--- src/rtl/fetch_prefetch_queue_if.sv ---
// Fetch queue port bundle: instruction-memory request/response side and the decode-facing side.
// Latency: none, wires only.
// Backpressure: StallD holds the head entry; imem_gnt holds the pending request.
interface fetch_prefetch_queue_if #(
  parameter int DEPTH = 4
);
  localparam int CW = $clog2(DEPTH) + 1;

  // instruction memory side
  logic          imem_req;
  logic [15:0]   imem_addr;
  logic          imem_gnt;
  logic          imem_rvalid;
  logic [15:0]   imem_rdata;

  // pipeline control side
  logic          StallD;
  logic          redirect;
  logic [15:0]   redirect_pc;

  // decode side
  logic          inst_valid;
  logic [15:0]   inst_out;
  logic [15:0]   inst_pc;
  logic [CW-1:0] fq_count;

  // the fetch queue itself
  modport master (
    output imem_req, imem_addr, inst_valid, inst_out, inst_pc, fq_count,
    input  imem_gnt, imem_rvalid, imem_rdata, StallD, redirect, redirect_pc
  );

  // memory plus pipeline environment around the fetch queue
  modport slave (
    input  imem_req, imem_addr, inst_valid, inst_out, inst_pc, fq_count,
    output imem_gnt, imem_rvalid, imem_rdata, StallD, redirect, redirect_pc
  );
endinterface

--- src/rtl/fetch_prefetch_queue.sv ---
// Instruction prefetch queue: in-order reads to variable-latency imem, words+PCs buffered for decode.
// Latency: gnt at T, rvalid at T+k -> inst_valid at T+k+1 (same cycle T+k into an empty queue with FQ_BYPASS_EN).
// Backpressure: StallD holds the head; requests stop once queued + in-flight words reach DEPTH.
module fetch_prefetch_queue #(
  parameter int          DEPTH    = 4,
  parameter logic [15:0] RESET_PC = 16'h0000,
  parameter logic [15:0] PC_STEP  = 16'd2
) (
  input  logic                   clk,
  input  logic                   rst,
  fetch_prefetch_queue_if.master fq
);

  localparam int          PW      = $clog2(DEPTH);
  localparam int          CW      = PW + 1;
  localparam int          CW1     = CW + 1;
  localparam logic [CW:0] DEPTH_W = CW1'(DEPTH);

  // architectural state
  logic [15:0]   fetch_pc_q, fetch_pc_d;
  logic [15:0]   resp_pc_q,  resp_pc_d;
  logic [CW-1:0] count_q,    count_d;
  logic [CW-1:0] outst_q,    outst_d;
  logic [CW-1:0] discard_q,  discard_d;
  logic [PW-1:0] wr_ptr_q,   wr_ptr_d;
  logic [PW-1:0] rd_ptr_q,   rd_ptr_d;

  // entry storage, written only on push, never reset
  logic [15:0]   inst_mem_q [DEPTH];
  logic [15:0]   pc_mem_q   [DEPTH];

  // handshake qualifiers
  logic [CW:0]   inflight;
  logic          req;
  logic          hs;
  logic          rsp;
  logic          drop;
  logic          accept;

  // queue control and decode-facing values
  logic          head_vld;
  logic          byp_vld;
  logic          byp_take;
  logic          push;
  logic          pop;
  logic          out_vld;
  logic [15:0]   out_inst;
  logic [15:0]   out_pc;

  // Request gating and classification of the returning word
  always_comb begin
    inflight = {1'b0, count_q} + {1'b0, outst_q};
    // queued plus in-flight words never exceed DEPTH, so a push can never find the queue full
    req      = !rst && !fq.redirect && (inflight < DEPTH_W);
    hs       = req && fq.imem_gnt;
    // an rvalid with nothing in flight is stray (e.g. from before a reset) and is ignored
    rsp      = fq.imem_rvalid && (outst_q != '0);
    drop     = rsp && (discard_q != '0);
    // the word arriving in a redirect cycle belongs to the old stream and is dropped
    accept   = rsp && (discard_q == '0) && !fq.redirect;
  end

  // Head selection, optional same-cycle bypass, push/pop decisions
  always_comb begin
    head_vld = !rst && (count_q != '0);
    byp_vld  = 1'b0;
    byp_take = 1'b0;
`ifdef FQ_BYPASS_EN
    // accept already excludes the redirect cycle, so bypass is inactive there too
    byp_vld  = !rst && (count_q == '0) && accept;
    byp_take = byp_vld && !fq.StallD;
`endif
    out_vld  = head_vld || byp_vld;
    out_inst = 16'h0000;
    out_pc   = 16'h0000;
    if (head_vld) begin
      out_inst = inst_mem_q[rd_ptr_q];
      out_pc   = pc_mem_q[rd_ptr_q];
    end else if (byp_vld) begin
      out_inst = fq.imem_rdata;
      out_pc   = resp_pc_q;
    end
    pop  = head_vld && !fq.StallD;
    // a bypassed word consumed by decode is never written into the queue
    push = accept && !byp_take;
  end

  // Next-state: fetch/response PCs, occupancy, in-flight and discard counters, pointers
  always_comb begin
    fetch_pc_d = fetch_pc_q;
    resp_pc_d  = resp_pc_q;
    count_d    = count_q;
    outst_d    = outst_q;
    discard_d  = discard_q;
    wr_ptr_d   = wr_ptr_q;
    rd_ptr_d   = rd_ptr_q;

    if (hs) begin
      fetch_pc_d = fetch_pc_q + PC_STEP;
    end
    // resp_pc tracks every accepted word, including one consumed through the bypass
    if (accept) begin
      resp_pc_d = resp_pc_q + PC_STEP;
    end

    case ({push, pop})
      2'b10:   count_d = count_q + CW'(1);
      2'b01:   count_d = count_q - CW'(1);
      default: count_d = count_q;
    endcase
    if (push) begin
      wr_ptr_d = wr_ptr_q + PW'(1);
    end
    if (pop) begin
      rd_ptr_d = rd_ptr_q + PW'(1);
    end

    case ({hs, rsp})
      2'b10:   outst_d = outst_q + CW'(1);
      2'b01:   outst_d = outst_q - CW'(1);
      default: outst_d = outst_q;
    endcase
    if (drop) begin
      discard_d = discard_q - CW'(1);
    end

    // Redirect flushes the queue; every read still in flight after this cycle
    // belongs to the old path, so discard simply equals the new outstanding count
    // (req is low here, so no gnt is counted; a response this cycle retires one).
    if (fq.redirect) begin
      fetch_pc_d = fq.redirect_pc;
      resp_pc_d  = fq.redirect_pc;
      count_d    = '0;
      wr_ptr_d   = '0;
      rd_ptr_d   = '0;
      discard_d  = outst_d;
    end
  end

  // State register with synchronous reset; drops every in-flight read
  always_ff @(posedge clk) begin
    if (rst) begin
      fetch_pc_q <= RESET_PC;
      resp_pc_q  <= RESET_PC;
      count_q    <= '0;
      outst_q    <= '0;
      discard_q  <= '0;
      wr_ptr_q   <= '0;
      rd_ptr_q   <= '0;
    end else begin
      fetch_pc_q <= fetch_pc_d;
      resp_pc_q  <= resp_pc_d;
      count_q    <= count_d;
      outst_q    <= outst_d;
      discard_q  <= discard_d;
      wr_ptr_q   <= wr_ptr_d;
      rd_ptr_q   <= rd_ptr_d;
    end
  end

  // Entry write on push: instruction word with the PC it was fetched from
  always_ff @(posedge clk) begin
    if (!rst && push) begin
      inst_mem_q[wr_ptr_q] <= fq.imem_rdata;
      pc_mem_q[wr_ptr_q]   <= resp_pc_q;
    end
  end

  assign fq.imem_req   = req;
  assign fq.imem_addr  = fetch_pc_q;
  assign fq.inst_valid = out_vld;
  assign fq.inst_out   = out_inst;
  assign fq.inst_pc    = out_pc;
  assign fq.fq_count   = rst ? '0 : count_q;

endmodule

--- src/flat_wrapper.sv ---
// flat-port wrapper written by rule: the top's interface ports become plain ports
module fetch_prefetch_queue_flat 
#(
  parameter int          DEPTH    = 4,
  parameter logic [15:0] RESET_PC = 16'h0000,
  parameter logic [15:0] PC_STEP  = 16'd2
)
  (clk, rst, fq_imem_req, fq_imem_addr, fq_inst_valid, fq_inst_out, fq_inst_pc, fq_fq_count, fq_imem_gnt, fq_imem_rvalid, fq_imem_rdata, fq_StallD, fq_redirect, fq_redirect_pc);
  fetch_prefetch_queue_if #(.DEPTH(DEPTH)) fq_i ();
  input  logic clk;
  input  logic rst;
  output wire logic [$bits(fq_i.imem_req)-1:0] fq_imem_req;
  output wire logic [$bits(fq_i.imem_addr)-1:0] fq_imem_addr;
  output wire logic [$bits(fq_i.inst_valid)-1:0] fq_inst_valid;
  output wire logic [$bits(fq_i.inst_out)-1:0] fq_inst_out;
  output wire logic [$bits(fq_i.inst_pc)-1:0] fq_inst_pc;
  output wire logic [$bits(fq_i.fq_count)-1:0] fq_fq_count;
  input wire logic [$bits(fq_i.imem_gnt)-1:0] fq_imem_gnt;
  input wire logic [$bits(fq_i.imem_rvalid)-1:0] fq_imem_rvalid;
  input wire logic [$bits(fq_i.imem_rdata)-1:0] fq_imem_rdata;
  input wire logic [$bits(fq_i.StallD)-1:0] fq_StallD;
  input wire logic [$bits(fq_i.redirect)-1:0] fq_redirect;
  input wire logic [$bits(fq_i.redirect_pc)-1:0] fq_redirect_pc;
  assign fq_imem_req = fq_i.imem_req;
  assign fq_imem_addr = fq_i.imem_addr;
  assign fq_inst_valid = fq_i.inst_valid;
  assign fq_inst_out = fq_i.inst_out;
  assign fq_inst_pc = fq_i.inst_pc;
  assign fq_fq_count = fq_i.fq_count;
  assign fq_i.imem_gnt = fq_imem_gnt;
  assign fq_i.imem_rvalid = fq_imem_rvalid;
  assign fq_i.imem_rdata = fq_imem_rdata;
  assign fq_i.StallD = fq_StallD;
  assign fq_i.redirect = fq_redirect;
  assign fq_i.redirect_pc = fq_redirect_pc;
  fetch_prefetch_queue #(.DEPTH(DEPTH), .RESET_PC(RESET_PC), .PC_STEP(PC_STEP)) u_core (.clk(clk), .rst(rst), .fq(fq_i));
endmodule
--- config.mk ---
export PLATFORM = ihp-sg13g2
export DESIGN_NAME = fetch_prefetch_queue_flat
export DESIGN_NICKNAME = d
export VERILOG_FILES = /design/src/rtl/fetch_prefetch_queue_if.sv /design/src/rtl/fetch_prefetch_queue.sv /design/src/flat_wrapper.sv
export SDC_FILE = /design/constraint.sdc
export NUM_CORES = 1
export LEC_CHECK = 0
export CAP_MARGIN = 20
export CORE_MARGIN = 20
export CORE_UTILIZATION = 23
export CTS_BUF_LIST = sg13g2_buf_4 sg13g2_buf_8
export DETAILED_ROUTE_END_ITERATION = 8
export DONT_BUFFER_PORTS = 1
export PLACE_DENSITY = 0.34
export SYNTH_ARGS = -nofsm -noshare
export SYNTH_HDL_FRONTEND = slang
export SYNTH_SLANG_ARGS = --single-unit
--- constraint.sdc ---
create_clock -name clk -period 1.25 [get_ports clk]
set_input_delay 0.25 -clock clk [delete_from_list [all_inputs] [get_ports clk]]
set_output_delay 0.25 -clock clk [all_outputs]
set_load 0.02 [all_outputs]
# [Word level (Yosys, flattened, before mapping)]
# Memory sizes are Yosys's and may differ from the RTL's. A register that Yosys moved wholly into a read port is not among the register bits.
# Cells that the tools add are included.
# W data, S select, Z words.
[totals] memories=2 wordCells=63 mem_bits_rw=128 reg_bits=45 latchBits=0 mem_bits_ro=0 input_bits=38
[memory_table] memory="u_core.inst_mem_q" words=4 word_bits=16 read_ports=1 rd_ports_with_merged_regs=1 wr=1 line="fetch_prefetch_queue.sv:29" source="logic [15:0] inst_mem_q [DEPTH];"
[memory_table] memory="u_core.pc_mem_q" words=4 word_bits=16 read_ports=1 rd_ports_with_merged_regs=1 wr=1 line="fetch_prefetch_queue.sv:30" source="logic [15:0] pc_mem_q [DEPTH];"
[classes] bitwise_logic=0 magnitude_cmp=1 reduce_logical=22 n_mul=0 muxes=17 n_addsub=10 div_mod_pow=0 n_eq_ne=4 shifts=0
[op_table] cell="$mux W16" n=6
[op_table] cell="$add A16 B2 Y16 const B" n=2
[op_table] cell="$pmux W3 S2" n=2
[op_table] cell="$logic_and A1 B1 Y1" n=10
[op_table] cell="$mux W3" n=3
[op_table] cell="$reduce_bool A3 Y1" n=3
[op_table] cell="$sub A3 B1 Y3 const B" n=3
[op_table] cell="$mux W2" n=4
[op_table] cell="$reduce_bool A2 Y1" n=4
[op_table] cell="$add A3 B1 Y3 const B" n=2
[op_table] cell="$add A2 B1 Y2 const B" n=2
[op_table] cell="$add A3 B3 Y4" n=1
[op_table] cell="$eq A2 B1 Y1 const B" n=2
[op_table] cell="$eq A2 B2 Y1 const B" n=2
[op_table] cell="$lt A4 B3 Y1 const B" n=1
[op_table] cell="$logic_not A1 Y1" n=3
[op_table] cell="$logic_not A3 Y1" n=1
[op_table] cell="$mux W1" n=2
[op_table] cell="$reduce_or A2 Y1" n=1

# [Depth between registers and ports, before layout]
# Gate-level depths: netlist of run 1.
[logic_depth] word_depth=7 depth_mapped=8 depth_no_buf=5

# [Worst setup path before layout of run 1]
# OpenSTA, ideal clock, no wires.
[synth_path] kind="register to output" startpoint="register (tool-made name)" endpoint="output port fq_inst_out[10]" n_path_buf=2 setup_slack_ns=-0.079 path_stages_with_launch=5 arrival_ns=1.079 required_time_ns=1.000 cell_sequence="dfrbpq_1 buf_1 buf_1 mux4_1 and2_1"
[synth_rtl] element="to (decl)" line="flat_wrapper.sv:15" source="output wire logic [$bits(fq_i.inst_out)-1:0] fq_inst_out;"

==> impl_metrics.yaml, run 1 <==
setup_path:
  endpoint_kind: "output pin"
  critical_path_class: "reg2out"
  crit_path_start_kind: "register"
  worstPathArrival_ns: 1.10
  path_max_fanout: 6
  crit_required_ns: 1.00
synthesis:
  ys_ff_latch: 174
  synthDistinctLibCells: 39
  seq_area_frac_synth: 0.543
  syn_avg_cell_area_um2: 23.1
  syn_area_um2: 15700
  yosys_warnings: 1
  netlist_instances: 679
  synth_ff_type: "dfrbpq_1"
power_and_ir_drop:
  powerDensity_nw_per_um2: 647
  power_mw: 13.1
  p_leak_nw: 3060
  irDropWorstVdd_mv: 5.21
timing:
  rsz0062_at_grt: "true"
  timing.final.max_slew_violations: 0
  whs_ns: 0.00506
  finClkSkew_ns: 0.00731
  fmax_ghz: 0.739
  setup_ws_ns: -0.102
  max_slew_margin: 0.895
  min_period_ns: 1.35
  drv_fanout: 1
  finalSetupViolations: 65
  fin_setup_tns_ns: -2.69
  hold_viol: 0
  period_share: 1.08
  worst_pin_slew_ns: 0.262
finish:
  layout_commonest_cell: "tiehi"
  antenna_cells: 0
  fin_area_um2: 20300
  nets: 1029
  fin_cells: 1003
  final_cell_mix: "tiehi, dfrbpq_1, mux2_1"
  layout-drive-gt1-share: 0.206
  fillerInstances: 4378
  area_growth_pct: 29.0
clocking:
  cts_buffers: 49
  htree_levels: 5
  cts_num_sinks: 174
  cts-root-buf: "buf_8"
  path_clk_slew_ns: 0.03
  clock_latency_ns: 0.31
  clockBufferDepth: 3
  cts_tree: "built"
detailed_routing:
  routed_via_density: 5.63
  ant_nets: 0
  routed-via-count: 5643
  drc_errors: 0
  wirelength_um: 33400
  wire_per_inst_um: 33.3
  dr.pass1.iters: 4
  drt_iter0_drc: 167
outcome:
  violations: "max-fanout violations, negative setup slack"
  status: "complete, but fails checks"
min_path:
  hold_class: "in2reg"
global_route:
  grt_pass1_wl_um: 48900
  overflow: 0
  track_usage: 0.0489
  grt_max_degree: 23
  grt_pass1_vias: 6268
  antenna_found_initial: 0
place:
  portBuffers: 0
  place.gp.congestion: 0.507
  hpwl_um: 24600
  postPlaceCellArea_um2: 17600
  place_inst: 900
floorplanning:
  dieArea_um2: 90800
  dieWidth_um: 301
  pin_count: 91
  coreArea_um2: 67100
  rows: 68
  taps: 0
  start_util: 0.234
  die_h_um: 301
flow_run:
  maxCapViolations: 0
==> sequential cells by signal, indices dropped and copies added, names as in the netlist, named ones only <==
register	flops
u_core.rd_ptr_q	2
u_core.discard_q	3
u_core.fq.imem_addr	15
u_core.inst_mem_q	64
u_core.pc_mem_q	64
u_core.wr_ptr_q	2
u_core.count_q	3
u_core.resp_pc_q	16
u_core.outst_q	3
==> power by group <==
group          total (mW)  internal, mW  switching [mW]
sequential           7.90          7.82          0.0873
combinational       0.558         0.284           0.274
clock                4.65          2.91            1.75
==> worst max-delay path, cell delays in order (launching register included) <==
cell,delay (ns)
dfrbpq_2,0.22
buf_16,0.10
buf_16,0.08
mux4_1,0.21
and2_1,0.09
buf_8,0.08
==> final timing paths <==
check                                        endpoint  cells after the start  slack (ns)                          startpoint
setup / recovery                        fq_inst_pc[5]                      5       -0.10                            register
hold / removal    u_core.fq.imem_addr[4]$_SDFFE_PP0P_                      1       0.005                                 rst
setup reg to reg     u_core.pc_mem_q[1][13]$_DFFE_PP_                      8       -0.04    u_core.discard_q[0]$_SDFFE_PP0P_
hold reg to reg    u_core.inst_mem_q[3][15]$_DFFE_PP_                      1        0.32  u_core.inst_mem_q[3][15]$_DFFE_PP_
==> metrics by stage <==
step | worst slack (ns) | util
after floorplan | -0.0794 | -
after global placement | -0.0471 | 0.262
after detailed placement | -0.0734 | 0.262
after CTS | -0.156 | 0.289
after global routing | -0.197 | 0.302
final | -0.102 | 0.302
==> logic make-up (layout without fill, tap and decap cells) <==
group / Yosys count / after routing / synth area share
multiplexers: 162 / 162 / 0.228
XOR/XNOR: 27 / 27 / 0.0250
flip-flops: 174 / 174 / 0.543
buffers and inverters: 75 / 226 / 0.0520
AO/OA/AOI/OAI: 72 / 72 / 0.0447
AND/OR/NAND/NOR: 168 / 168 / 0.107
other: 1 / 174 / 0.000462
==> layer usage <==
| layer | wire length [µm] | track usage |
|---|---|---|
| Metal2 | 17100 | 0.110 |
| Metal3 | 16100 | 0.0873 |
| Metal4 | 225 | 0.000426 |
| Metal5 | 2 | 0 |
==> cell usage after synthesis, types with 3 or more instances <==
library cell,instances,area share
nand2_1,31,0.014
mux4_1,32,0.078
and2_1,39,0.023
dfrbpq_1,174,0.54
buf_8,12,0.018
xor2_1,11,0.010
and4_1,3,0.0028
nor2_1,22,0.010
mux2_1,128,0.15
buf_2,14,0.0081
inv_1,11,0.0038
nand2b_1,3,0.0017
a21oi_1,33,0.019
buf_1,33,0.015
a21o_1,4,0.0032
a22oi_1,7,0.0048
nor4_2,13,0.018
nor3_1,13,0.0075
o21ai_1,24,0.014
nand4_1,9,0.0062
xnor2_1,16,0.015
a221oi_1,4,0.0037
nand3_1,10,0.0058
buf_4,3,0.0028
nor4_1,4,0.0028
nor2b_1,6,0.0035
==> timing repair <==
item | 4_1_cts | 5_1_grt
setup endpoints to repair | 156 | 172
hold buffers | 4 | 0
gates resized for setup | 76 | 72
endpoints found under the hold margin | 5 | 0
pin swaps | 24 | 38
setup buffers | 15 | 23
==> final cells by class <==
| class | instances | area, µm² | share of cell area |
|---|---|---|---|
| inverter | 12 | 79.8 | 0.00394 |
| clock inverter | 14 | 76.2 | 0.00376 |
| timing repair buffer | 151 | 2620 | 0.129 |
| multi-input combinational | 429 | 6530 | 0.322 |
| tie | 174 | 1260 | 0.0623 |
| clock buffer | 49 | 1160 | 0.0570 |
| sequential | 174 | 8540 | 0.422 |
No activity file was read; power rests on OpenSTA's default activity.
==> run 2, diff against run 1 <==
- CORE_UTILIZATION: 23 -> 35
- PLACE_DENSITY: 0.34 -> 0.48
==> impl_metrics.yaml, run 2 (same netlist as run 1, synthesis figures left out) <==
outcome:
  status: "complete, but fails checks"
  violations: "max-fanout violations, negative setup slack"
floorplanning:
  pin_count: 91
  dieWidth_um: 252
  dieArea_um2: 63400
  start_util: 0.358
  coreArea_um2: 43900
  taps: 0
  rows: 55
  die_h_um: 252
finish:
  final_cell_mix: "tiehi, dfrbpq_1, mux2_1"
  antenna_cells: 0
  area_growth_pct: 27.0
  layout-drive-gt1-share: 0.203
  layout_commonest_cell: "tiehi"
  nets: 1025
  fin_cells: 999
  top_regs: "u_core.inst_mem_q x64, u_core.pc_mem_q x64, u_core.resp_pc_q x16"
clocking:
  clock_latency_ns: 0.30
  htree_levels: 5
  path_clk_slew_ns: 0.03
  cts_num_sinks: 174
  cts_buffers: 49
  cts-root-buf: "buf_8"
  clockBufferDepth: 3
  cts_tree: "built"
detailed_routing:
  drt_iter0_drc: 166
  routed_via_density: 5.72
  routed-via-count: 5710
  wirelength_um: 30400
  ant_nets: 0
  wire_per_inst_um: 30.4
  dr.pass1.iters: 4
  drc_errors: 0
timing:
  max_slew_margin: 0.890
  worst_pin_slew_ns: 0.275
  rsz0062_at_grt: "true"
  min_period_ns: 1.34
  setup_ws_ns: -0.0862
  finClkSkew_ns: 0.00532
  fmax_ghz: 0.748
  drv_fanout: 1
  period_share: 1.07
  timing.final.max_slew_violations: 0
  finalSetupViolations: 62
  hold_viol: 0
setup_path:
  rr_worst_depth: 9
  crit_path_start_kind: "register"
  endpoint_kind: "output pin"
  worstPathArrival_ns: 1.09
  r2r_slack_ns: -0.02
  timing.rr.start: "u_core.count_q[2]$_SDFFE_PP0P_"
  worstSetupEndpoint: "fq_inst_pc[9]"
  critical_path_class: "reg2out"
  crit_required_ns: 1.00
  r2r-end: "u_core.fq.imem_addr[12]$_SDFFE_PP0P_"
  path_max_fanout: 7
global_route:
  antenna_found_initial: 0
  grt_pass1_wl_um: 45600
  grt_max_degree: 23
  track_usage: 0.0640
  grt_pass1_vias: 6241
  overflow: 0
flow_run:
  maxCapViolations: 0
min_path:
  hold_class: "in2reg"
place:
  place.gp.congestion: 0.520
  hpwl_um: 22600
  portBuffers: 0
  place_inst: 899
power_and_ir_drop:
  p_leak_nw: 1640
  powerDensity_nw_per_um2: 653
  power_mw: 13.0
  irDropWorstVdd_mv: 10.2
## run 2: cell count changes in the layout (fill, tap and decap cells not counted), moves of 3 or more
| cell | delta |
|---|---|
| dfrbpq_1 | +5 |
| buf_16 | -7 |
| buf_2 | +4 |
| buf_4 | +6 |
| buf_8 | -3 |
| dfrbpq_2 | -5 |
## run 2: worst min path at each step
stage                                       from                                end  cells after the start
2_1_floorplan  u_core.inst_mem_q[1][0]$_DFFE_PP_  u_core.inst_mem_q[1][0]$_DFFE_PP_                      1
3_3_place_gp     u_core.pc_mem_q[1][2]$_DFFE_PP_    u_core.pc_mem_q[1][2]$_DFFE_PP_                      1
3_5_place_dp    u_core.pc_mem_q[2][15]$_DFFE_PP_   u_core.pc_mem_q[2][15]$_DFFE_PP_                      1
4_1_cts                        fq_redirect_pc[3]   u_core.resp_pc_q[3]$_SDFFE_PP0P_                      2
5_1_grt                         fq_imem_rdata[5]  u_core.inst_mem_q[1][5]$_DFFE_PP_                      1
6_report                       fq_redirect_pc[3]   u_core.resp_pc_q[3]$_SDFFE_PP0P_                      2
## run 2: cell type report
type	count	area, µm²
fill	2511	24000
sequential	174	8530
multi-input combinational	429	6540
timing repair buffer	147	2310
tie	174	1260
clock buffer	49	1160
inverter	12	78.0
clock inverter	14	76.2
## run 2: power breakdown
part           internal, mW  total (mW)  switching (mW)
Sequential             7.82        7.91          0.0925
Combinational         0.278       0.543           0.265
Clock                  2.90        4.58            1.67
Total                  11.0        13.0            2.03
## run 2: per-layer routing
metal,GRT usage,vias up,routed length [µm]
Metal1,-,3061,-
Metal2,0.153,2583,15900
Metal3,0.107,66,14000
Metal4,0.00125,0,473
Metal5,0,-,0
## run 2: per-stage QoR
step | setup WS (ns) | TNS, ns | cell area [µm²] | util | hold WS (ns)
2_1_floorplan | -0.0794 | -3.53 | 17000 | - | 0.299
4_1_cts | -0.128 | -3.44 | 19400 | 0.442 | 0.0356
3_5_place_dp | -0.0497 | -1.31 | 17600 | 0.400 | 0.309
6_report | -0.0862 | -1.75 | 20000 | 0.454 | 0.0638
5_1_grt | -0.176 | -12.34 | 20000 | 0.454 | 0.0306
3_3_place_gp | -0.0312 | -0.663 | 17600 | 0.400 | 0.308
## run 2: critical path, stage by stage, from the launching register on
cell and delay, ns:
dfrbpq_2 0.20, buf_8 0.11, buf_16 0.09, mux4_1 0.24, and2_2 0.13
## run 2: timing repair
action                                  4_1_cts  5_1_grt
endpoints found under the hold margin         9        0
endpoints found under the setup margin      105      174
hold buffers                                  2        0
pin swaps                                    29       32
setup buffers                                14       23
gates resized for setup                      77       51
==> run 3, diff against run 2 <==
- PLACE_DENSITY: 0.48 -> 0.46
- clock period: 1.25 -> 1.54 ns (I/O delays scaled with it)
==> impl_metrics.yaml, run 3 (same netlist as run 1, synthesis figures left out) <==
outcome:
  status: "complete, but fails checks"
  violations: "max-fanout violations"
detailed_routing:
  ant_nets: 0
  routed-via-count: 5442
  drt_iter0_drc: 175
  dr.pass1.iters: 4
  routed_via_density: 5.82
  drc_errors: 0
  drt-metal2-wl_um: 15700
  wirelength_um: 29400
  wire_per_inst_um: 31.5
  wl_metal4_um: 285
  dr_wl_metal3_um: 13400
global_route:
  overflow: 0
  grt_pass1_vias: 6056
  antenna_found_initial: 0
  grt_max_degree: 27
  track_usage: 0.0631
  grt_pass1_wl_um: 44900
setup_path:
  rr_worst_depth: 6
  crit_path_start_kind: "register"
  crit_cells: 4
  path_buf_inv: 2
  cpPeakStageDelay_ns: 0.26
  cp_slowest_cell: "mux4_1"
  critical_path_class: "reg2out"
  crit_family: "multiplexers"
  r2r_slack_ns: 0.16
  path_max_fanout: 8
  crit_top_cell: "buf_8"
  crit_required_ns: 1.23
  crit_chain: "buf_8 > buf_8 > mux4_1 > and2_1"
  endpoint_kind: "output pin"
  worstPathArrival_ns: 1.12
  r2r-end: "u_core.fq.imem_addr[12]$_SDFFE_PP0P_"
  timing.rr.start: "u_core.fq.imem_addr[2]$_SDFFE_PP0P_"
finish:
  layout-drive-gt1-share: 0.141
  seqCellArea_um2: 8530
  fillerInstances: 2631
  nets: 961
  antenna_cells: 0
  layout_commonest_cell: "tiehi"
  area_growth_pct: 17.2
  multi_input_area_um2: 6400
  top_regs: "u_core.inst_mem_q x64, u_core.pc_mem_q x64, u_core.resp_pc_q x16"
  utilization: 0.419
  fin_cells: 935
  final_cell_mix: "tiehi, dfrbpq_1, mux2_1"
min_path:
  whs_endpoint: "u_core.resp_pc_q[3]$_SDFFE_PP0P_"
  hold_class: "in2reg"
  worstHoldStart: "rst"
  min_path_cells: 1
clocking:
  clock_latency_ns: 0.31
  cts-hold-fix-buffers: 0
  cts-root-buf: "buf_8"
  htree_levels: 5
  clockBufferDepth: 3
  path_clk_slew_ns: 0.03
  cts_tree: "built"
  cts_num_sinks: 174
  cts_buffers: 49
floorplanning:
  pin_count: 91
  dieArea_um2: 63400
  start_util: 0.358
  taps: 0
  coreArea_um2: 43900
  die_h_um: 252
  dieWidth_um: 252
  rows: 55
power_and_ir_drop:
  p_clk_frac: 0.353
  p_leak_nw: 1690
  power_mw: 10.5
  power_frac_seq: 0.610
  powerDensity_nw_per_um2: 573
  p_int_mw: 8.90
  irDropWorstVdd_mv: 7.21
  p_switching_mw: 1.63
  p_sw_frac: 0.155
  pwr-share-comb: 0.037
timing:
  hold_viol: 0
  fmax_ghz: 0.701
  min_period_ns: 1.43
  period_share: 0.927
  finalSetupViolations: 0
  finClkSkew_ns: 0.00564
  max_slew_margin: 0.843
  drv_fanout: 1
  fin_setup_tns_ns: 0
  worst_pin_slew_ns: 0.394
  timing.final.max_slew_violations: 0
  rsz0062_at_grt: "false"
  whs_ns: 0.0634
place:
  portBuffers: 0
  hpwl_um: 22200
  place.gp.congestion: 0.501
  place_inst: 864
flow_run:
  maxCapViolations: 0
run 3: cell types whose count changed in the layout (fill, tap and decap cells not counted), moves of 5 or more:
cell and delta:
buf_4 -7, buf_1 -24, buf_16 -16, nor3_2 -5, buf_8 -17, and2_2 -14, and2_1 +14, nor3_1 +5
run 3: layout make-up:
cell class,count,share of cell area
clock buffer,49,0.0628
clock inverter,14,0.00414
inverter,12,0.00424
multi-input combinational,429,0.348
sequential,174,0.464
tie,174,0.0686
timing repair buffer,83,0.0484
run 3: stage by stage:
step	instance area, µm²	worst slack, ns
floorplan	17000	0.153
global placement	17000	0.0937
detailed placement	17000	0.0709
CTS	18300	-0.00445
global route	18400	0.0218
finish	18400	0.113
run 3: power by group through the flow:
stage / combinational, mW / sequential (mW) / clock (mW)
2_1_floorplan: 0.346 / 6.45 / 0
3_3_place_gp: 0.385 / 6.48 / 0
3_5_place_dp: 0.389 / 6.49 / 0
4_1_cts: 0.393 / 6.43 / 3.82
5_1_grt: 0.442 / 6.44 / 4.01
6_report: 0.394 / 6.43 / 3.72
run 3: metal layers:
layer	track usage	part of all wire	vias to the layer above
Metal5	0	0	-
Metal4	0	0.0097	0
Metal3	0.105	0.46	57
Metal2	0.153	0.53	2463
Metal1	-	-	2922
run 3: worst max-delay path by stage:
stage                                     start                                end  slack (ns)
3_5_place_dp   u_core.discard_q[0]$_SDFFE_PP0P_  u_core.resp_pc_q[14]$_SDFFE_PP0P_        0.07
6_report                               register                      fq_inst_pc[4]        0.11
4_1_cts          u_core.count_q[1]$_SDFFE_PP0P_                    fq_inst_out[10]      -0.004
2_1_floorplan                          register                    fq_inst_out[10]        0.15
3_3_place_gp   u_core.discard_q[0]$_SDFFE_PP0P_  u_core.resp_pc_q[14]$_SDFFE_PP0P_        0.09
5_1_grt                                register                      fq_inst_pc[4]        0.02
run 3: timing repair:
item	in CTS	in global routing
pin swaps	0	1
gates resized for setup	21	20
endpoints found under the setup margin	29	30
setup buffers	0	8
